This design was run with a modified .lib file in place of the original IHP SG13G2 PDK's. Gate delays, capacitances and power were changed (see the excerpt below), so these are not the results of the original IHP SG13G2. The PDK's .lef, .gds and wire RC files are unchanged.

**src/rtl/pattern_scan_ctrl_pkg.sv**
```systemverilog
// pattern_scan_ctrl_pkg: shared state encoding, default widths and config check
package pattern_scan_ctrl_pkg;
  localparam int PAT_W_DEF = 8;
  localparam int CNT_W_DEF = 8;
  typedef enum logic [1:0] {IDLE, LOAD, SCAN, DONE} state_e;
  function automatic logic len_ok(input logic [3:0] len, input int w);
    return len != 4'd0 && int'(len) <= w;
  endfunction
endpackage

```
**src/rtl/pattern_match_core.sv**
```systemverilog
// pattern_match_core: history shift register, fill counter, masked compare and registered match
module pattern_match_core #(
  parameter int PAT_W = 8
) (
  input  logic             clk,
  input  logic             rst,
  input  logic             clr_i,
  input  logic             en_i,
  input  logic             x_i,
  input  logic [PAT_W-1:0] pat_i,
  input  logic [3:0]       len_i,
  output logic             hit_o,
  output logic             match_o
);
  localparam int FW = $clog2(PAT_W + 1);
  logic [PAT_W-1:0] hist_q, hist_d, mask;
  logic [FW-1:0]    fill_q, fill_d;
  logic             match_q;
  assign hist_d  = {hist_q[PAT_W-2:0], x_i};
  assign fill_d  = (fill_q == FW'(PAT_W)) ? fill_q : fill_q + 1'b1;
  assign mask    = PAT_W'((32'd1 << len_i) - 32'd1);
  assign hit_o   = en_i && (int'(fill_d) >= int'(len_i)) && (((hist_d ^ pat_i) & mask) == '0);
  assign match_o = match_q;
  always_ff @(posedge clk) begin
    if (rst || clr_i) begin
      hist_q  <= '0;
      fill_q  <= '0;
      match_q <= 1'b0;
    end else begin
      match_q <= hit_o;
      if (en_i) begin
        hist_q <= hist_d;
        fill_q <= fill_d;
      end
    end
  end
endmodule

```
**src/rtl/pattern_scan_ctrl.sv**
```systemverilog
// pattern_scan_ctrl: scan FSM, configuration latch and saturating hit counter
module pattern_scan_ctrl
  import pattern_scan_ctrl_pkg::*;
#(
  parameter int PAT_W = PAT_W_DEF,
  parameter int CNT_W = CNT_W_DEF
) (
  input  logic             clk,
  input  logic             rst,
  input  logic             start,
  input  logic [PAT_W-1:0] pat,
  input  logic [3:0]       pat_len,
  input  logic [CNT_W-1:0] max_hits,
  input  logic             x,
  input  logic             x_valid,
  input  logic             stop,
  output logic             busy,
  output logic             y,
  output logic [CNT_W-1:0] hit_cnt,
  output logic             done,
  output logic             err
);
  state_e           state_q, state_d;
  logic [PAT_W-1:0] pat_q;
  logic [3:0]       len_q;
  logic [CNT_W-1:0] max_q, hit_cnt_q, hit_cnt_d, cnt_inc;
  logic             err_q, err_d, hit, limit, cfg_ok;
  pattern_match_core #(.PAT_W(PAT_W)) u_core (
    .clk     (clk),
    .rst     (rst),
    .clr_i   (state_q == LOAD),
    .en_i    (state_q == SCAN && x_valid),
    .x_i     (x),
    .pat_i   (pat_q),
    .len_i   (len_q),
    .hit_o   (hit),
    .match_o (y)
  );
  assign cfg_ok  = len_ok(pat_len, PAT_W);
  assign cnt_inc = (hit_cnt_q == '1) ? hit_cnt_q : hit_cnt_q + 1'b1;
  assign limit   = hit && max_q != '0 && cnt_inc == max_q;
  assign busy    = state_q == LOAD || state_q == SCAN;
  assign done    = state_q == DONE;
  assign err     = err_q;
  assign hit_cnt = hit_cnt_q;
  always_comb begin
    state_d   = state_q;
    err_d     = state_q == IDLE && start && !cfg_ok;
    hit_cnt_d = (state_q == LOAD) ? '0 : hit ? cnt_inc : hit_cnt_q;
    case (state_q)
      IDLE:    state_d = (start && cfg_ok) ? LOAD : IDLE;
      LOAD:    state_d = SCAN;
      SCAN:    state_d = (stop || limit) ? DONE : SCAN;
      default: state_d = IDLE;
    endcase
  end
  always_ff @(posedge clk) begin
    if (rst) begin
      state_q   <= IDLE;
      pat_q     <= '0;
      len_q     <= '0;
      max_q     <= '0;
      hit_cnt_q <= '0;
      err_q     <= 1'b0;
    end else begin
      state_q   <= state_d;
      hit_cnt_q <= hit_cnt_d;
      err_q     <= err_d;
      if (state_q == IDLE && start && cfg_ok) begin
        pat_q <= pat;
        len_q <= pat_len;
        max_q <= max_hits;
      end
    end
  end
endmodule

```
**config.mk**
```make
export PLATFORM = ihp-sg13g2
export DESIGN_NAME = pattern_scan_ctrl
export DESIGN_NICKNAME = d
export VERILOG_FILES = /design/src/rtl/pattern_scan_ctrl_pkg.sv /design/src/rtl/pattern_match_core.sv /design/src/rtl/pattern_scan_ctrl.sv
export SDC_FILE = /design/constraint.sdc
export NUM_CORES = 1
export LEC_CHECK = 0
export BUFFER_PORTS_ARGS = -buffer_cell sg13g2_buf_2
export CAP_MARGIN = 10
export CORE_MARGIN = 24
export CORE_UTILIZATION = 58
export DETAILED_ROUTE_END_ITERATION = 8
export LIB_FILES = /design/modified/sg13g2_stdcell_typ_1p20V_25C.lib
export PLACE_DENSITY = 0.93
export SLEW_MARGIN = 20
export SYNTH_ARGS = -nofsm -noshare
export SYNTH_HDL_FRONTEND = slang
export SYNTH_SLANG_ARGS = --single-unit
```
**constraint.sdc**
```tcl
create_clock -name clk -period 1.3 [get_ports clk]
set_input_delay 0.26 -clock clk [delete_from_list [all_inputs] [get_ports clk]]
set_output_delay 0.26 -clock clk [all_outputs]
set_load 0.02 [all_outputs]
```
**ihp-sg13g2_excerpts/config.mk**
```make
# From ihp-sg13g2/config.mk (excerpt)
# A value set with ?= is a default, which the design's own settings replace.
export DONT_USE_CELLS += \
sg13g2_lgcp_1 \
sg13g2_sighold \
sg13g2_slgcp_1 \
sg13g2_dfrbp_2
export CORE_MARGIN ?= 17.5
export PLACE_DENSITY ?= 0.65
export MIN_ROUTING_LAYER    ?= Metal2
export MAX_ROUTING_LAYER    ?= Metal5
```
**ihp-sg13g2_excerpts/tech.lef**
```lef
# From ihp-sg13g2/lef/sg13g2_tech.lef (excerpt)
LAYER Metal2
  TYPE ROUTING ;
  DIRECTION VERTICAL ;
  PITCH 0.48 ;
  WIDTH 0.20 ;
END Metal2
LAYER Metal3
  TYPE ROUTING ;
  DIRECTION HORIZONTAL ;
  PITCH 0.42 ;
  WIDTH 0.20 ;
END Metal3
LAYER Metal4
  TYPE ROUTING ;
  DIRECTION VERTICAL ;
  PITCH 0.48 ;
  WIDTH 0.20 ;
END Metal4
LAYER Metal5
  TYPE ROUTING ;
  DIRECTION HORIZONTAL ;
  PITCH 0.42 ;
  WIDTH 0.20 ;
END Metal5
# From ihp-sg13g2/lef/sg13g2_stdcell.lef (excerpt)
SITE CoreSite
  CLASS CORE ;
  SIZE 0.48 BY 3.78 ;
END CoreSite
```
**ihp-sg13g2_excerpts/setRC.tcl**
```tcl
# From ihp-sg13g2/setRC.tcl (excerpt)
# Resistance in kohm and capacitance in pF, per um of wire. Final timing uses extracted values instead.
set_layer_rc -layer Metal2 -resistance 2.53519E-03 -capacitance 1.69121E-04
set_layer_rc -layer Metal3 -resistance 1.54329E-03 -capacitance 1.82832E-04
set_layer_rc -layer Metal4 -resistance 6.31424E-04 -capacitance 1.66454E-04
set_layer_rc -layer Metal5 -resistance 6.84051E-04 -capacitance 8.57431E-05
set_wire_rc -signal -resistance 2.07259E-03 -capacitance 1.73072E-04
set_wire_rc -clock -resistance 2.48603E-03 -capacitance 1.44812E-04
```
**ihp-sg13g2_excerpts/modified/cells.lib**
```liberty
/* modified .lib: these are not the original PDK's values */
/* An excerpt, not the whole library; the values are the modified ones that the flow read. It holds,
   for a selection of cell families, the type with the most instances after synthesis (run 1). It
   also covers part of the worst setup path after layout (run 1). Delay tables are given for some
   arcs of that path, cut to the rows and columns near its slews and loads. The other tables are
   samples, cut to their first index points. Everything else is left out. */
/* /design/modified/sg13g2_stdcell_typ_1p20V_25C.lib (modified) */
library (sg13g2_stdcell_typ_1p20V_25C) {
  delay_model : table_lookup;
  capacitive_load_unit (1,pf);
  leakage_power_unit : "1pW";
  time_unit : "1ns";
  voltage_unit : "1V";
  nom_voltage : 1.2;
  power_lut_template (POWER_7x7ds1) {
    variable_1 : input_transition_time;
    variable_2 : total_output_net_capacitance;
  }
  lu_table_template (TIMING_DELAY_7x7ds1) {
    variable_1 : input_net_transition;
    variable_2 : total_output_net_capacitance;
  }
  power_lut_template (passive_POWER_7x1ds1) {
    variable_1 : input_transition_time;
  }
  cell (sg13g2_a21oi_1) {
    area : 9.072;
    cell_leakage_power : 82.4234;
    pin (Y) {
      direction : "output";
      function : "!((A1*A2)+B1)";
      timing () {
        related_pin : "A2";
        timing_sense : negative_unate;
        timing_type : combinational;
        cell_fall (TIMING_DELAY_7x7ds1) {
          index_1 ("0.0186, 0.0966, 0.174");
          index_2 ("0.001, 0.0234");
          values ( \
            "0.0345439, 0.109212", \
            "0.0572949, 0.138711", \
            "0.0722502, 0.164259" \
          );
        }
      }
      internal_power () {
        related_pin : "B1";
        rise_power (POWER_7x7ds1) {
          index_1 ("0.0186, 0.0966, 0.174");
          index_2 ("0.001, 0.0234");
          values ( \
            "0.00116853, 0.00140168", \
            "0.00113756, 0.00127201", \
            "0.0012178, 0.00123212" \
          );
        }
      }
    }
    pin (A1) {
      direction : "input";
      capacitance : 0.00271253;
    }
    pin (A2) {
      direction : "input";
      capacitance : 0.00274454;
    }
    pin (B1) {
      direction : "input";
      capacitance : 0.00259046;
    }
  }
  cell (sg13g2_and2_1) {
    area : 9.072;
    cell_leakage_power : 99.0792;
    pin (X) {
      direction : "output";
      function : "(A*B)";
      timing () {
        related_pin : "A";
        timing_sense : positive_unate;
        timing_type : combinational;
        cell_rise (TIMING_DELAY_7x7ds1) {
          index_1 ("0.0186, 0.0966, 0.174");
          index_2 ("0.001, 0.0234, 0.039");
          values ( \
            "0.0676235, 0.137784, 0.182361", \
            "0.100457, 0.17161, 0.216109", \
            "0.122003, 0.193999, 0.238729" \
          );
        }
      }
    }
    pin (A) {
      direction : "input";
      capacitance : 0.00266969;
    }
    pin (B) {
      direction : "input";
      capacitance : 0.00266293;
    }
  }
  cell (sg13g2_buf_1) {
    area : 7.2576;
    cell_leakage_power : 72.8092;
    pin (X) {
      direction : "output";
      function : "A";
      timing () {
        related_pin : "A";
        timing_sense : positive_unate;
        timing_type : combinational;
        cell_rise (TIMING_DELAY_7x7ds1) {
          index_1 ("0.0186, 0.0966");
          index_2 ("0.001, 0.0234, 0.039");
          values ( \
            "0.0487069, 0.113009, 0.155713", \
            "0.0813148, 0.146243, 0.189017" \
          );
        }
      }
    }
    pin (A) {
      direction : "input";
      capacitance : 0.00196915;
    }
  }
  cell (sg13g2_dfrbpq_1) {
    area : 48.9888;
    cell_leakage_power : 255.258;
    pin (Q) {
      direction : "output";
      function : "IQ";
      timing () {
        related_pin : "CLK";
        timing_sense : non_unate;
        timing_type : rising_edge;
        cell_rise (TIMING_DELAY_7x7ds1) {
          index_1 ("0.0186, 0.0966");
          index_2 ("0.001, 0.0234, 0.039");
          values ( \
            "0.129739, 0.183891, 0.219844", \
            "0.160923, 0.215553, 0.251601" \
          );
        }
      }
    }
    pin (CLK) {
      direction : "input";
      capacitance : 0.00243732;
      internal_power () {
        rise_power (passive_POWER_7x1ds1) {
          index_1 ("0.0186, 0.0966");
          values ( \
            "0.00740136, 0.00714254" \
          );
        }
      }
    }
    pin (D) {
      direction : "input";
      capacitance : 0.00124927;
    }
    pin (RESET_B) {
      direction : "input";
      capacitance : 0.00447626;
    }
    ff (IQ,IQN) {
      clear : "RESET_B'";
      clocked_on : "CLK";
      next_state : "D";
    }
  }
  cell (sg13g2_inv_1) {
    area : 5.4432;
    cell_leakage_power : 45.9923;
    pin (Y) {
      direction : "output";
      function : "!(A)";
      timing () {
        related_pin : "A";
        timing_sense : negative_unate;
        timing_type : combinational;
        cell_rise (TIMING_DELAY_7x7ds1) {
          index_1 ("0.0186, 0.0966, 0.174");
          index_2 ("0.001, 0.0234");
          values ( \
            "0.0236494, 0.0976314", \
            "0.0458084, 0.146486", \
            "0.0568782, 0.185185" \
          );
        }
      }
    }
    pin (A) {
      direction : "input";
      capacitance : 0.00272408;
    }
  }
  cell (sg13g2_mux2_1) {
    area : 18.144;
    cell_leakage_power : 234.022;
    pin (X) {
      direction : "output";
      function : "(!S*A0)+(S*A1)";
      timing () {
        related_pin : "A0";
        timing_sense : positive_unate;
        timing_type : combinational;
        cell_rise (TIMING_DELAY_7x7ds1) {
          index_1 ("0.0186, 0.0966, 0.174");
          index_2 ("0.001, 0.0234, 0.039");
          values ( \
            "0.0614324, 0.116346, 0.150862", \
            "0.0890472, 0.144219, 0.178811", \
            "0.107839, 0.163705, 0.198408" \
          );
        }
      }
    }
    pin (A0) {
      direction : "input";
      capacitance : 0.00319763;
    }
    pin (A1) {
      direction : "input";
      capacitance : 0.0033173;
    }
    pin (S) {
      direction : "input";
      capacitance : 0.00580786;
    }
  }
  cell (sg13g2_nand2_1) {
    area : 7.2576;
    cell_leakage_power : 49.5598;
    pin (Y) {
      direction : "output";
      function : "!(A*B)";
      internal_power () {
        related_pin : "B";
        rise_power (POWER_7x7ds1) {
          index_1 ("0.0186, 0.0966, 0.174");
          index_2 ("0.001, 0.0234");
          values ( \
            "0.00178388, 0.0019188", \
            "0.00164437, 0.00179431", \
            "0.00175076, 0.00173792" \
          );
        }
      }
    }
    pin (A) {
      direction : "input";
      capacitance : 0.00239532;
    }
    pin (B) {
      direction : "input";
      capacitance : 0.00247184;
    }
  }
  cell (sg13g2_nand2b_1) {
    area : 9.072;
    pin (Y) {
      direction : "output";
      function : "!(!A_N*B)";
      timing () {
        related_pin : "A_N";
        timing_sense : positive_unate;
        timing_type : combinational;
        cell_rise (TIMING_DELAY_7x7ds1) {
          index_1 ("0.0186, 0.0966, 0.174");
          index_2 ("0.001, 0.0234");
          values ( \
            "0.0562571, 0.126968", \
            "0.0922764, 0.163604", \
            "0.114993, 0.186973" \
          );
        }
      }
    }
    pin (A_N) {
      direction : "input";
      capacitance : 0.00186101;
    }
    pin (B) {
      direction : "input";
      capacitance : 0.00251106;
    }
  }
  cell (sg13g2_nor2_1) {
    area : 7.2576;
    cell_leakage_power : 53.071;
    pin (Y) {
      direction : "output";
      function : "!(A+B)";
    }
    pin (A) {
      direction : "input";
      capacitance : 0.00297987;
    }
    pin (B) {
      direction : "input";
      capacitance : 0.00286068;
    }
  }
  cell (sg13g2_nor4_1) {
    area : 10.8864;
    pin (Y) {
      direction : "output";
      function : "!(A+B+C+D)";
      timing () {
        related_pin : "B";
        timing_sense : negative_unate;
        timing_type : combinational;
        cell_rise (TIMING_DELAY_7x7ds1) {
          index_1 ("0.0186, 0.0966");
          index_2 ("0.001, 0.0234, 0.039");
          values ( \
            "0.106534, 0.362703, 0.538616", \
            "0.130594, 0.387943, 0.56443" \
          );
        }
      }
    }
    pin (A) {
      direction : "input";
      capacitance : 0.00292701;
    }
    pin (B) {
      direction : "input";
      capacitance : 0.00294294;
    }
    pin (C) {
      direction : "input";
      capacitance : 0.00291288;
    }
    pin (D) {
      direction : "input";
      capacitance : 0.00277594;
    }
  }
  cell (sg13g2_o21ai_1) {
    area : 9.072;
    cell_leakage_power : 73.4512;
    pin (Y) {
      direction : "output";
      function : "!((A1+A2)*B1)";
      timing () {
        related_pin : "A2";
        timing_sense : negative_unate;
        timing_type : combinational;
        cell_rise (TIMING_DELAY_7x7ds1) {
          index_1 ("0.0966, 0.174");
          index_2 ("0.001, 0.0234");
          values ( \
            "0.0632861, 0.181434", \
            "0.0781502, 0.206492" \
          );
        }
      }
    }
    pin (A1) {
      direction : "input";
      capacitance : 0.0028321;
    }
    pin (A2) {
      direction : "input";
      capacitance : 0.0028061;
    }
    pin (B1) {
      direction : "input";
      capacitance : 0.00269609;
    }
  }
  cell (sg13g2_or3_1) {
    area : 12.7008;
    cell_leakage_power : 110.95;
    pin (X) {
      direction : "output";
      function : "(A+B+C)";
    }
    pin (A) {
      direction : "input";
      capacitance : 0.00199756;
    }
    pin (B) {
      direction : "input";
      capacitance : 0.00194628;
    }
    pin (C) {
      direction : "input";
      capacitance : 0.00185037;
    }
  }
  cell (sg13g2_or4_1) {
    area : 14.5152;
    pin (X) {
      direction : "output";
      function : "(A+B+C+D)";
      timing () {
        related_pin : "D";
        timing_sense : positive_unate;
        timing_type : combinational;
        cell_fall (TIMING_DELAY_7x7ds1) {
          index_1 ("0.0186, 0.0966, 0.174");
          index_2 ("0.001, 0.0234");
          values ( \
            "0.151974, 0.245634", \
            "0.179902, 0.273944", \
            "0.205792, 0.300265" \
          );
        }
      }
    }
    pin (A) {
      direction : "input";
      capacitance : 0.00199264;
    }
    pin (B) {
      direction : "input";
      capacitance : 0.00192281;
    }
    pin (C) {
      direction : "input";
      capacitance : 0.00189758;
    }
    pin (D) {
      direction : "input";
      capacitance : 0.00183436;
    }
  }
  cell (sg13g2_tiehi) {
    area : 7.2576;
    cell_leakage_power : 43.5496;
    pin (L_HI) {
      direction : "output";
      function : "1";
    }
  }
  cell (sg13g2_xnor2_1) {
    area : 14.5152;
    cell_leakage_power : 116.86;
    pin (Y) {
      direction : "output";
      function : "!(A^B)";
      timing () {
        related_pin : "A";
        timing_sense : non_unate;
        timing_type : combinational;
        cell_rise (TIMING_DELAY_7x7ds1) {
          index_1 ("0.0186, 0.0966");
          index_2 ("0.001, 0.0234");
          values ( \
            "0.0359014, 0.123034", \
            "0.0540789, 0.144265" \
          );
        }
      }
    }
    pin (A) {
      direction : "input";
      capacitance : 0.00646506;
    }
    pin (B) {
      direction : "input";
      capacitance : 0.00585156;
    }
  }
}
```
(results with the modified .lib)
; ---- Yosys cells after proc, flatten, opt, wreduce, memory -nomap -nowiden
; Index checks and enable logic that the tools add are counted.
[op_classes]
shifts = 1
add_sub_neg = 3
n_eq_ne = 6
mux = 5
n_lt_le_gt_ge = 2
bitwise = 2
n_reduce_logical = 19
[op_table]
columns = op, count
row1 = $logic_and A1 B1 Y1, 10
row2 = $add A8 B1 Y8 const B, 1
row3 = $and A8 B8 Y8, 1
row4 = $eq A8 B8 Y1, 1
row5 = $eq A8 B8 Y1 const B, 1
row6 = $logic_not A8 Y1, 1
row7 = $mux W8, 1
row8 = $reduce_bool A8 Y1, 1
row9 = $shl A1 B4 Y8 const A, 1
row10 = $sub A8 B1 Y8 const B, 1
row11 = $xor A8 B8 Y8, 1
row12 = $pmux W2 S3, 1
row13 = $add A4 B1 Y4 const B, 1
row14 = $eq A2 B2 Y1 const B, 2
row15 = $eq A4 B4 Y1 const B, 1
row16 = $ge A4 B4 Y1, 1
row17 = $le A4 B4 Y1 const B, 1
row18 = $mux W4, 1
row19 = $reduce_bool A4 Y1, 1
row20 = $logic_or A1 B1 Y1, 3
row21 = $eq A2 B1 Y1 const B, 1
row22 = $logic_not A2 Y1, 1
row23 = $mux W1, 2
row24 = $reduce_or A2 Y1, 1
row25 = $logic_not A1 Y1, 1
[totals]
reg_bits = 43
out_inout_bits = 12

; ---- Logic depth before layout (Yosys ltp)
; Gate-level depths: netlist (run 1).
[logic_depth]
word_depth = 10
ltp_mapped = 8
ltp_nobuf = 6

; ---- By module
; A second synthesis (run 1) with hierarchy kept.
[unflattened]
cells_unflattened = 306
area_unflattened_um2 = 4639.3
[by_module_without_submodules]
columns = mod, n_inst, cells_each, area_per_inst_um2
row1 = pattern_scan_ctrl, 1, 211, 3218.7
row2 = pattern_match_core, 1, 95, 1420.7

; ---- Worst setup path before layout (run 1)
; No wires, ideal clock.
[synth_timing]
path_kind = flip-flop to flip-flop
start = reg hit_cnt_q[2], in the netlist hit_cnt[2]
end = reg state_q[0]
slack_ns = 0.161
stages_incl_launch_ff = 9
period_less_slack_ns = 1.139
setup_time_ns = 0.102
t_arrival_ns = 1.037
t_required_ns = 1.198
path_cell_list = dfrbpq_1 buf_8 and4_1 buf_8 and4_1 a22oi_1 nor4_1 nand4_1 o21ai_1
[synth_between]
elab_chain_len = 7
word_cells_on_any_way = 8
cone_classes = 1 x add/sub / 2 x eq/ne / 3 x mux / 2 x reduce/logical
[synth_lines]
columns = item, line
row1 = "start, declared", pattern_scan_ctrl.sv:26  ; logic [CNT_W-1:0] max_q, hit_cnt_q, hit_cnt_d, cnt_inc;
row2 = "start signal, assigned", pattern_scan_ctrl.sv:67  ; hit_cnt_q <= hit_cnt_d;
row3 = $add A8 B1 Y8 / $eq A8 B8 Y1 (equally long branches), pattern_scan_ctrl.sv:40  ; assign cnt_inc = (hit_cnt_q == '1) ? hit_cnt_q : hit_cnt_q + 1'b1;
row4 = $mux W8 *, pattern_scan_ctrl.sv:40
row5 = $eq A8 B8 Y1 *, pattern_scan_ctrl.sv:41  ; assign limit = hit && max_q != '0 && cnt_inc == max_q;
row6 = $logic_and A1 B1 Y1 *, pattern_scan_ctrl.sv:41
row7 = $logic_or A1 B1 Y1 *, pattern_scan_ctrl.sv:53  ; SCAN: state_d = (stop || limit) ? DONE : SCAN;
row8 = $mux W1 *, pattern_scan_ctrl.sv:53
row9 = $pmux W2 S3 *, pattern_scan_ctrl.sv:50  ; case (state_q)
row10 = "end signal, assigned", pattern_scan_ctrl.sv:66  ; state_q <= state_d;
row11 = "end, declared", pattern_scan_ctrl.sv:23  ; state_e state_q, state_d;
; Mark *: on every way between the ends. The rest lies on a longest branch, timed or not.
; A chain may end at the register's enable or synchronous reset.

; ---- Final worst setup path (run 1)
[layout_timing]
start = reg hit_cnt_q[1], in the netlist hit_cnt[1]
end = reg state_q[0]
; The elaborated chain is that of the path after synthesis.

; ---- Use of the excerpt's cells after synthesis (run 1)
[synth_cell_usage]
columns = cell, count, total_area_um2
row1 = nand2_1, 63, 457.2
row2 = dfrbpq_1, 43, 2106.5
row3 = a21oi_1, 41, 372.0
row4 = o21ai_1, 22, 199.6
row5 = nor2_1, 19, 137.9
row6 = inv_1, 13, 70.8
row7 = nand2b_1, 12, 108.9
row8 = buf_1, 10, 72.6
row9 = xnor2_1, 9, 130.6
row10 = and2_1, 9, 81.6
row11 = or3_1, 3, 38.1
row12 = nor4_1, 3, 32.7
row13 = mux2_1, 2, 36.3
row14 = or4_1, 1, 14.5
row15 = tiehi, 1, 7.3
row16 = types not in the excerpt (15), 74, 916.1
row17 = all cells, 325, 4782.6

; ---- Slew, load and delay along the final worst setup path (run 1)
; Extracted parasitics: loads include the wires, and delays are computed at the effective capacitance, not at the whole load.
[layout_launch]
path_kind = flip-flop to flip-flop
launch_clk_at_ns = 0.2067
[layout_arcs]
columns = cell, pins, edges, input_wire_delay_ns, input_transition_ns, fanout, output_load_pF, arc_delay_ns, t_out_ns
row1 = dfrbpq_1, CLK -> Q, rise -> rise, 0.0000, 0.0371, 5, 0.0208, 0.1850, 0.3918
row2 = buf_1, A -> X, rise -> rise, 0.0003, 0.0763, 7, 0.0301, 0.1556, 0.5477
row3 = nand2b_1, A_N -> Y, rise -> rise, 0.0003, 0.1260, 2, 0.0071, 0.1204, 0.6684
row4 = a21oi_1, A2 -> Y, rise -> fall, 0.0000, 0.0536, 1, 0.0025, 0.0499, 0.7183
row5 = or4_1, D -> X, fall -> fall, 0.0000, 0.0373, 1, 0.0038, 0.1706, 0.8889
row6 = nor4_1, B -> Y, fall -> rise, 0.0000, 0.0475, 1, 0.0072, 0.1870, 1.0759
row7 = nand4_1, D -> Y, rise -> fall, 0.0001, 0.1699, 1, 0.0038, 0.1608, 1.2368
row8 = o21ai_1, A2 -> Y, fall -> rise, 0.0000, 0.1007, 1, 0.0031, 0.0754, 1.3122
[layout_capture]
t_arrival_ns = 1.3122
t_required_ns = 1.4104
slack_ns = 0.0981

(results with the modified .lib)
==> results of run 1 <==
synth_stat cells (all sizes together):
library cell	number	share of area
nand2	64	0.098
dfrbpq	43	0.44
a21oi	41	0.078
o21ai	22	0.042
buf	20	0.053
nor2	19	0.029
inv	13	0.015
nand2b	12	0.023
a221oi	11	0.033
nand4	10	0.023
and2	9	0.017
nor3	9	0.017
xnor2	9	0.027
nand3	8	0.015
nor2b	6	0.011
a22oi	5	0.011
xor2	5	0.015
and4	4	0.012
nor4	3	0.0068
or3	3	0.0080
and3	2	0.0053
mux2	2	0.0076
nand3b	2	0.0053
or2	1	0.0019
or4	1	0.0030
tiehi	1	0.0015
state kept, by name (all words and copies together), names as in the netlist:
register,cells
hit_cnt,8
max_q,8
pat_q,8
u_core.hist_q,7
len_q,4
u_core.fill_q,4
state_q,2
err,1
u_core.match_o,1
metal layers:
layer | vias to the layer above | track usage | share of wire
Metal4 | 0 | 0.000238 | 0.056
Metal1 | 1324 | - | -
Metal2 | 1137 | 0.183 | 0.52
Metal5 | - | 0 | 0
Metal3 | 106 | 0.101 | 0.42
per-stage QoR:
stage	util	hold WS [ns]	instances
global route	0.707	0.184	430
detailed placement	0.680	0.251	411
finish	0.707	0.200	430
floorplan	-	0.239	367
global placement	0.680	0.249	411
CTS	0.700	0.190	425
worst min path at each step:
stage | from | endpoint | depth (start not counted)
final | max_hits[3] | max_q[3] | 3
after global routing | pat[2] | pat_q[2] | 3
after CTS | pat[2] | pat_q[2] | 3
after detailed placement | pat_q[2] | pat_q[2] | 2
after global placement | pat_q[3] | pat_q[3] | 2
after floorplan | pat_q[4] | pat_q[4] | 2
kinds of logic after synthesis:
logic type / Yosys count / synth area share
AOI/OAI and AO/OA: 79 / 0.164
xor gates and xnor gates: 14 / 0.0425
buffers and inverters: 33 / 0.0683
DFF: 43 / 0.440
muxes: 2 / 0.00759
other: 1 / 0.00152
and+or+nand+nor: 153 / 0.275
power by group:
| group | total (mW) | internal [mW] | switching [mW] |
|---|---|---|---|
| logic | 0.194 | 0.0650 | 0.129 |
| clock network | 0.454 | 0.172 | 0.281 |
| registers | 1.26 | 1.23 | 0.0305 |
| total | 1.91 | 1.47 | 0.441 |
area by class of cell:
class / count / area (µm²)
Timing Repair Buffer: 69 / 572
Sequential cell: 43 / 2110
Clock buffer: 9 / 131
Inverter: 13 / 70.8
Clock inverter: 5 / 27.2
Multi-Input combinational cell: 248 / 2350
Tie cell: 43 / 312
Fill cell: 366 / 2310
critical path, stage by stage, from the launching register on:
cell and delay [ns]:
dfrbpq_1 0.19, buf_1 0.16, nand2b_1 0.12, a21oi_1 0.05, or4_1 0.17, nor4_1 0.19
nand4_1 0.16, o21ai_1 0.08
timing repair:
action	4_1_cts	5_1_grt
resized for setup	0	5
setup buffers	0	5
setup endpoints to repair	0	8
==> metrics.md, run 1 <==
| Metric | Value |
|---|---|
| Total wire length | `9540 µm` |
| Final setup vio count | `0` |
| DRC viols | `0` |
| Mapped Cells | `325` |
| Ratio of cells with drive above 1 in the final layout | `0.123` |
| Grt ovf | `0` |
| Iteration-0 DRC count of the detailed router | `218` |
| Final worst slack | `0.0981 ns` |
| Hold buffer count at CTS | `0` |
| Initial antenna violation count | `0` |
| Power per standard cell area | `343 nW/µm²` |
| Yosys warnings | `1` |
| Fmax | `832 MHz` |
| Clk_skew | `0.00799 ns` |
| Depth of the CTS H-tree | `3` |
| Reg2reg start | `hit_cnt[1]` |
| N_taps | `0` |
| Die ar. | `19300 µm²` |
| Die span in y | `139 µm` |
| TritonCTS clock tree | `built` |
| Sink Count | `43` |
| CTS Buf Count | `9` |
| Core area | `7890 µm²` |
| Final min period | `1.20 ns` |
| Total power | `1.91 mW` |
| Worst vdd ir | `0.00433 V` |
| Final period utilization | `0.925` |
| Commonest non-fill, non-tap cells in the layout | `63 x nand2_1, 43 x tiehi, 41 x a21oi_1, 40 x dfrbpq_1, 39 x buf_2` |
| Final Max Tran Viols | `0` |
| Max-Cap Viols | `0` |
| Pre-antenna DRT Iters | `4` |
| Post-DP HPWL | `7540 µm` |
| CP Data Arrival Time | `1.31 ns` |
| Cell Area, Synth | `4780 µm²` |
| Metal4 WL | `530 µm` |
| Worst-Margin Slew | `0.216 ns` |
| Outcome | `completed` |
| Diodes inserted | `0` |
| Pins over their fanout limit | `0` |
| Sequential area share after synthesis | `0.440` |
| Wire per inst | `22.2 µm` |
| Clk root buf | `buf_4` |
| Critical path launch point type | `flop` |
| FF+latch count, synth | `43` |
| Leakage | `121 nW` |
| Via Count | `2567` |
| FP Rows | `23` |
| Fin area | `5570 µm²` |
| Antenna-violating nets left | `0` |
| Commonest non-fill, non-tap cell in the layout | `nand2_1` |
| Hold violation count in the final report | `0` |
| Vias in the first global route | `2523` |
| First-pass GRT wire length | `15300 µm` |
| Worst-path clk slew | `0.04 ns` |
| Pin count of the biggest net entering global routing | `9` |
| Crit Path Class | `flop to flop` |
| Area Growth Syn to Fin | `16.5%` |
| CP required | `1.41 ns` |
| Min-delay worst type | `input port to flop` |
| Placed cell area | `5370 µm²` |
| RSZ-0062 raised after global routing | `no` |
| Critical Path Sink | `state_q[0]` |
| Crit end category | `flop` |
| Critical R2R Capture | `state_q[0]` |
| Fin nets | `453` |
| Worst reg2reg path depth | `7` |
| Crit path launch | `hit_cnt[1]` |
| Pre-CTS WS | `-0.00629 ns` |
| Syn Area/Cell | `14.7 µm²` |
| Placer Congestion | `0.498` |
| Die Wd | `139 µm` |
| Starting Density | `0.606` |
| Setup TNS | `0 ns` |
| Slew headroom | `0.914` |
| R2r setup slk | `0.1 ns` |
| GRT Util Overall | `0.0687` |
| DR WL Metal3 | `4010 µm` |
| I/O Buffers | `37` |
| Vias per Instance | `5.97` |
| Distinct cells, synth | `30` |
| Worst-path fanout max | `7` |
| Metal2 wire length | `5000 µm` |
| Skew-Pair Late Insertion Delay | `0.21 ns` |
| CTS max path bufs | `2` |
| Io pins | `38` |
(Power assumes the default switching activity.)
==> inputs of run 2 (changes only) <==
--- a/config.mk
+++ b/config.mk
@@ -12,6 +12,7 @@
 export DETAILED_ROUTE_END_ITERATION = 8
 export LIB_FILES = /design/modified/sg13g2_stdcell_typ_1p20V_25C.lib
 export PLACE_DENSITY = 0.93
+export RECOVER_POWER = 25
 export SLEW_MARGIN = 20
 export SYNTH_ARGS = -nofsm -noshare
 export SYNTH_HDL_FRONTEND = slang
(results with the modified .lib)
==> run 2 against run 1 <==
  * Critical path depth did not move
  * Global-route usage did not move
  * Worst hold slack barely moved
  * Non-clock buffer count did not move
  * Clock skew barely moved
  * Cell count did not move
==> metrics.md, run 2 (synthesis gave the netlist of run 1 again) <==
| Metric | Value |
|---|---|
| Io pins | `38 (unchanged)` |
| FP Rows | `23 (unchanged)` |
| TritonCTS clock tree | `built (unchanged)` |
| RSZ-0062 raised after global routing | `no (unchanged)` |
| Crit end category | `flop (unchanged)` |
| Critical path launch point type | `flop (unchanged)` |
| Starting Density | `0.606 (unchanged)` |
| Iteration-0 DRC count of the detailed router | `220 (was 218)` |
| Worst vdd ir | `0.00432 V (was 0.00433 V)` |
| Hold buffer count at CTS | `0 (unchanged)` |
| Setup TNS | `0 ns (unchanged)` |
| Die ar. | `19300 µm² (unchanged)` |
| GRT Util Overall | `0.0687 (unchanged)` |
| CTS Buf Count | `9 (unchanged)` |
| CTS max path bufs | `2 (unchanged)` |
| Min-delay worst type | `input port to flop (unchanged)` |
| Final period utilization | `0.927 (was 0.925)` |
| Vias per Instance | `5.99 (was 5.97)` |
| Total wire length | `9520 µm (was 9540 µm)` |
| Hold violation count in the final report | `0 (unchanged)` |
| First-pass GRT wire length | `15300 µm (unchanged)` |
| Die Wd | `139 µm (unchanged)` |
| Ratio of cells with drive above 1 in the final layout | `0.100 (was 0.123)` |
| Vias in the first global route | `2523 (unchanged)` |
| Worst-Margin Slew | `0.212 ns (was 0.216 ns)` |
| DRC viols | `0 (unchanged)` |
| Commonest non-fill, non-tap cells in the layout | `63 x nand2_1, 43 x tiehi, 41 x a21oi_1, 40 x dfrbpq_1, 40 x buf_1 (was 63 x nand2_1, 43 x tiehi, 41 x a21oi_1, 40 x dfrbpq_1, 39 x buf_2)` |
| Diodes inserted | `0 (unchanged)` |
| Outcome | `completed (unchanged)` |
| Pins over their fanout limit | `0 (unchanged)` |
| Worst-path fanout max | `7 (unchanged)` |
| Crit Path Class | `flop to flop (unchanged)` |
| Slew headroom | `0.916 (was 0.914)` |
| Max-Cap Viols | `0 (unchanged)` |
| Pin count of the biggest net entering global routing | `9 (unchanged)` |
| N_taps | `0 (unchanged)` |
| Post-DP HPWL | `7540 µm (unchanged)` |
| Worst reg2reg path depth | `7 (unchanged)` |
| Worst Hold Slack | `0.200 ns (about the same)` |
| Worst-path clk slew | `0.04 ns (about the same)` |
| Area Growth Syn to Fin | `16.2% (was 16.5%)` |
| I/O Buffers | `37 (unchanged)` |
| Skew-Pair Late Insertion Delay | `0.21 ns (about the same)` |
| Grt ovf | `0 (unchanged)` |
| Wire per inst | `22.1 µm (was 22.2 µm)` |
| Initial antenna violation count | `0 (unchanged)` |
| Fillcell total | `374 (was 366)` |
| CP required | `1.41 ns (about the same)` |
| Clk root buf | `buf_4 (unchanged)` |
| Final min period | `1.21 ns (was 1.20 ns)` |
| Leakage | `121 nW (about the same)` |
| CP Data Arrival Time | `1.32 ns (was 1.31 ns)` |
| Pre-antenna DRT Iters | `4 (unchanged)` |
| Final setup vio count | `0 (unchanged)` |
| Die span in y | `139 µm (unchanged)` |
| Power per standard cell area | `344 nW/µm² (was 343 nW/µm²)` |
| Final Max Tran Viols | `0 (unchanged)` |
| Via Count | `2576 (was 2567)` |
| Clk_skew | `0.00796 ns (was 0.00799 ns)` |
| Fin nets | `453 (unchanged)` |
| Commonest non-fill, non-tap cell in the layout | `nand2_1 (unchanged)` |
| Core area | `7890 µm² (unchanged)` |
| Sink Count | `43 (unchanged)` |
| Antenna-violating nets left | `0 (unchanged)` |
| Depth of the CTS H-tree | `3 (unchanged)` |
| Fmax | `830 MHz (was 832 MHz)` |
| Placer Congestion | `0.498 (unchanged)` |
| Worst Hold Depth | `3 (unchanged)` |
-- run 2: through the flow --
stage	instance area, µm²	power, mW	cells	utilization	setup WS, ns
final	5560	1.91	430	0.704	0.0947
after global routing	5560	2.01	430	0.704	0.00976
after CTS	5520	1.91	425	0.700	0.0149
after detailed placement	5370	1.46	411	0.680	-0.00629
after global placement	5370	1.44	411	0.680	0.0783
after floorplan	5090	1.39	367	-	0.161
-- run 2: timing repair --
item,4_1_cts,5_1_grt
hold endpoints to repair,0,0
endpoints found under the setup margin,0,8
setup buffers,0,5
gates resized for setup,0,5
-- run 2: final cells by class --
class / instances / area [µm²] / share of cell area
Multi-Input combinational cell: 248 / 2350 / 0.423
Sequential cell: 43 / 2110 / 0.380
Timing Repair Buffer: 69 / 553 / 0.0996
Tie cell: 43 / 312 / 0.0562
Clock buffer: 9 / 131 / 0.0235
Inverter: 13 / 70.8 / 0.0127
Clock inverter: 5 / 27.2 / 0.00490
-- run 2: power breakdown --
part / internal, mW / switching [mW]
logic: 0.0644 / 0.129
clock network: 0.172 / 0.281
registers: 1.23 / 0.0304
-- run 2: worst paths after layout --
kind / startpoint / to / slack [ns]
worst max-delay path: hit_cnt[1] / state_q[0] / 0.09
worst min-delay path: max_hits[3] / max_q[3] / 0.20
worst max register to register: hit_cnt[1] / state_q[0] / 0.09
worst min register to register: pat_q[2] / pat_q[2] / 0.26
-- run 2: routing by layer --
layer	track usage	wire [µm]	vias to the layer above
Metal5	0	0	-
Metal4	0.000238	562	0
Metal3	0.101	4000	111
Metal2	0.183	4950	1140
Metal1	-	-	1325
-- run 2: worst max-delay path, cell delays in order, from the launching register on --
cell	delay (ns)
dfrbpq_1	0.19
buf_1	0.16
nand2b_1	0.12
a21oi_1	0.05
or4_1	0.17
nor4_1	0.19
nand4_1	0.16
o21ai_1	0.08
==> inputs of run 3 (changes only) <==
--- a/config.mk
+++ b/config.mk
@@ -5,10 +5,11 @@
 export SDC_FILE = /design/constraint.sdc
 export NUM_CORES = 1
 export LEC_CHECK = 0
+export ABC_AREA = 1
 export BUFFER_PORTS_ARGS = -buffer_cell sg13g2_buf_2
 export CAP_MARGIN = 10
 export CORE_MARGIN = 24
-export CORE_UTILIZATION = 58
+export CORE_UTILIZATION = 57
 export DETAILED_ROUTE_END_ITERATION = 8
 export LIB_FILES = /design/modified/sg13g2_stdcell_typ_1p20V_25C.lib
 export PLACE_DENSITY = 0.93
(results with the modified .lib)
==> run 3 against run 2 <==
  * Maximum frequency rose by 3.9%
  * Non-clock buffer count fell by 7
  * Count of clock-buffer cells in the layout did not move
  * Wire length fell by 18%
  * Area after synthesis fell by 12%
  * Die area fell by 7.0%
  * Worst hold slack got worse by 0.024 ns
  * Via count fell by 17%
  * Global-route usage fell by 0.65 points
  * Sequential share of layout area rose by 3.5 points
  * Register-to-register slack improved by 0.05 ns
  * First-iteration DRC count fell by 29%
  * Critical path type unchanged
  * Largest power group unchanged
==> metrics.md, run 3 <==
| Metric | Value |
|---|---|
| XOR/XNOR Fraction of Synth Area | `0.0760 (was 0.0425)` |
| Reg2reg start | `hit_cnt[0] (was hit_cnt[1])` |
| Sink Count | `43 (unchanged)` |
| Critical path launch point type | `flop (unchanged)` |
| Iteration-0 DRC count of the detailed router | `156 (was 220)` |
| Max-Cap Viols | `0 (unchanged)` |
| TritonCTS clock tree | `built (unchanged)` |
| Final setup vio count | `0 (unchanged)` |
| Pre-antenna DRT Iters | `4 (unchanged)` |
| Area Growth Syn to Fin | `20.7% (was 16.2%)` |
| Syn Area/Cell | `14.7 µm² (about the same)` |
| Min-delay worst type | `input port to flop (unchanged)` |
| Finished Layout Cells | `391 (was 430)` |
| Top cells by area, synth | `dfrbpq_1 50%, o21ai_1 13%, a21oi_1 9.5%, inv_1 6.1%, xnor2_1 4.1% (was dfrbpq_1 44%, nand2_1 9.6%, a21oi_1 7.8%, o21ai_1 4.2%, a221oi_1 3.3%)` |
| Critical R2R Capture | `state_q[0] (unchanged)` |
| Placer Congestion | `0.499 (was 0.498)` |
| FP Rows | `22 (was 23)` |
| CP max stage delay | `0.18 ns (was 0.19 ns)` |
| Power per standard cell area | `395 nW/µm² (was 344 nW/µm²)` |
| Initial antenna violation count | `0 (unchanged)` |
| CTS Buf Count | `9 (unchanged)` |
| Yosys warnings | `1 (unchanged)` |
| Mux cell area share after synthesis | `0 (was 0.00759)` |
| Depth of the CTS H-tree | `3 (unchanged)` |
| HP Start | `rst (was max_hits[3])` |
| Leakage | `106 nW (was 121 nW)` |
| Worst-path clk slew | `0.04 ns (about the same)` |
| I/O Buffers | `37 (unchanged)` |
| Compound-cell area share of the yosys netlist | `0.224 (was 0.164)` |
| CP Data Arrival Time | `1.29 ns (was 1.32 ns)` |
| N_taps | `0 (unchanged)` |
| Cell Area, Synth | `4200 µm² (was 4780 µm²)` |
| R2r setup slk | `0.14 ns (was 0.09 ns)` |
| Wire per inst | `20.0 µm (was 22.1 µm)` |
| Final Max Tran Viols | `0 (unchanged)` |
| Via Count | `2131 (was 2576)` |
| Worst Hold End | `state_q[1] (was max_q[3])` |
| Grt ovf | `0 (unchanged)` |
| Worst Hold Depth | `2 (was 3)` |
| Hold buffer count at CTS | `0 (unchanged)` |
| Ratio of cells with drive above 1 in the final layout | `0.130 (was 0.100)` |
| Pins over their fanout limit | `0 (unchanged)` |
| Io pins | `38 (unchanged)` |
| Crit-path leading delay family | `simple AND/OR/NAND/NOR gates (unchanged)` |
| Antenna-violating nets left | `0 (unchanged)` |
| Clk root buf | `buf_4 (unchanged)` |
| CP max stage cell | `dfrbpq_1 (unchanged)` |
| Commonest non-fill, non-tap cell in the layout | `o21ai_1 (was nand2_1)` |
| Fmax | `862 MHz (was 830 MHz)` |
| Cell with the most instances after synthesis | `o21ai_1 (was nand2_1)` |
| Vias per Instance | `5.45 (was 5.99)` |
| First-pass GRT wire length | `12500 µm (was 15300 µm)` |
| Commonest cells in the netlist | `58 x o21ai_1, 47 x inv_1, 44 x a21oi_1 (was 63 x nand2_1, 43 x dfrbpq_1, 41 x a21oi_1)` |
| Worst vdd ir | `0.00690 V (was 0.00432 V)` |
| GRT Util Overall | `0.0622 (was 0.0687)` |
| CP bufs+invs | `1 (unchanged)` |
| Largest area contributor in the synthesized netlist | `dfrbpq_1 (unchanged)` |
| Final min period | `1.16 ns (was 1.21 ns)` |
| Mapped Cells | `285 (was 325)` |
| Commonest non-fill, non-tap cells in the layout | `58 x o21ai_1, 51 x inv_1, 44 x a21oi_1, 43 x dfrbpq_1, 43 x tiehi (was 63 x nand2_1, 43 x tiehi, 41 x a21oi_1, 40 x dfrbpq_1, 40 x buf_1)` |
| Crit-path cells | `nand2_2 > nor3_2 > nand4_1 > buf_2 > o21ai_1 > xor2_1 > nor2_1 > nand2_1 > o21ai_1 > nand2_2 > a21oi_2 (was buf_1 > nand2b_1 > a21oi_1 > or4_1 > nor4_1 > nand4_1 > o21ai_1)` |
| Die Wd | `134 µm (was 139 µm)` |
| Total power | `2.00 mW (was 1.91 mW)` |
| Hold violation count in the final report | `0 (unchanged)` |
| Vias in the first global route | `2129 (was 2523)` |
| Slew headroom | `0.902 (was 0.916)` |
| Die span in y | `134 µm (was 139 µm)` |
| FF+latch count, synth | `43 (unchanged)` |
| DRC viols | `0 (unchanged)` |
| Fin nets | `414 (was 453)` |
| Skew-Pair Late Insertion Delay | `0.22 ns (was 0.21 ns)` |
| Final period utilization | `0.892 (was 0.927)` |
| Worst reg2reg path depth | `11 (was 7)` |
| Worst-Margin Slew | `0.246 ns (was 0.212 ns)` |
| Post-DP HPWL | `6320 µm (was 7540 µm)` |
| CTS max path bufs | `2 (unchanged)` |
| Simple-gate share of the synthesized area | `0.108 (was 0.275)` |
| Worst-path fanout max | `8 (was 7)` |
| CP required | `1.43 ns (was 1.41 ns)` |
| Clk_skew | `0.00510 ns (was 0.00796 ns)` |
| Sequential area share after synthesis | `0.501 (was 0.440)` |
| Crit end category | `flop (unchanged)` |
| Crit Path Class | `flop to flop (unchanged)` |
| Placed Cells | `375 (was 411)` |
| Distinct cells, synth | `24 (was 30)` |
| Largest family of logic cells by synthesized area | `compound AO/OA/AOI/OAI gates (was simple AND/OR/NAND/NOR gates)` |
| Synth top area share | `0.501 (was 0.440)` |
| Starting Density | `0.591 (was 0.606)` |
| Die ar. | `17900 µm² (was 19300 µm²)` |
| Core area | `7110 µm² (was 7890 µm²)` |
| Diodes inserted | `0 (unchanged)` |
| Outcome | `completed (unchanged)` |
| Total wire length | `7810 µm (was 9520 µm)` |
| Synth Flop Type | `dfrbpq_1 (unchanged)` |
| Pin count of the biggest net entering global routing | `9 (unchanged)` |
## run 3: cell type report
class | count | area [µm²]
tie cells | 43 | 312
clock buffers | 9 | 131
fillers | 336 | 2030
repair buffers | 62 | 508
clock inverters | 5 | 27.2
multi-input cells | 179 | 1710
flip-flops and latches | 43 | 2110
inverters | 50 | 279
## run 3: timing repair
action | CTS | global route
endpoints found under the setup margin | 0 | 4
resized for setup | 0 | 5
setup buffers | 0 | 2
## run 3: worst max path at each step
stage                           from    endpoint  slack (ns)  cells after the start
after global placement             x  hit_cnt[1]        0.10                     11
after detailed placement     x_valid  hit_cnt[3]        0.08                     10
final                     hit_cnt[0]  state_q[0]        0.14                     11
after global routing      hit_cnt[3]  state_q[0]      -0.004                     12
after CTS                 hit_cnt[2]  state_q[0]        0.08                     11
after floorplan           hit_cnt[2]  state_q[0]        0.15                     11
## run 3: cells by family (layout without fill, tap and decap cells)
family                    after synthesis  count (layout)
and+or+nand+nor                        54              54
xor gates and xnor gates               22              22
AOI/OAI and AO/OA                     103             103
other                                   1              43
buffers and inverters                  62             126
DFF                                    43              43
## run 3: report_power, final
part / internal [mW] / switching (mW)
clock network: 0.172 / 0.277
logic: 0.0777 / 0.165
registers: 1.27 / 0.0451
## run 3: worst register-to-register path: stages, from the launching register on
cell and delay, ns:
dfrbpq_1 0.18, nand2_2 0.07, nor3_2 0.08, nand4_1 0.10
buf_2 0.14, o21ai_1 0.12, xor2_1 0.07, nor2_1 0.06
nand2_1 0.07, o21ai_1 0.08, nand2_2 0.06, a21oi_2 0.04
## run 3: routing by layer
layer,global-route usage,routed length (µm),vias up
Metal1,-,-,1121
Metal4,0,416,2
Metal5,0,13,-
Metal3,0.0957,3480,82
Metal2,0.160,3900,926
## run 3: stage by stage
| step | worst slack [ns] | area (µm²) | setup TNS [ns] | hold WS (ns) | util |
|---|---|---|---|---|---|
| after floorplan | 0.151 | 4510 | 0 | 0.235 | - |
| after global placement | 0.101 | 4910 | 0 | 0.253 | 0.691 |
| after detailed placement | 0.0794 | 4910 | 0 | 0.260 | 0.691 |
| after CTS | 0.0787 | 5070 | 0 | 0.169 | 0.713 |
| after global routing | -0.00368 | 5070 | -0.00368 | 0.151 | 0.714 |
| final | 0.140 | 5070 | 0 | 0.176 | 0.714 |
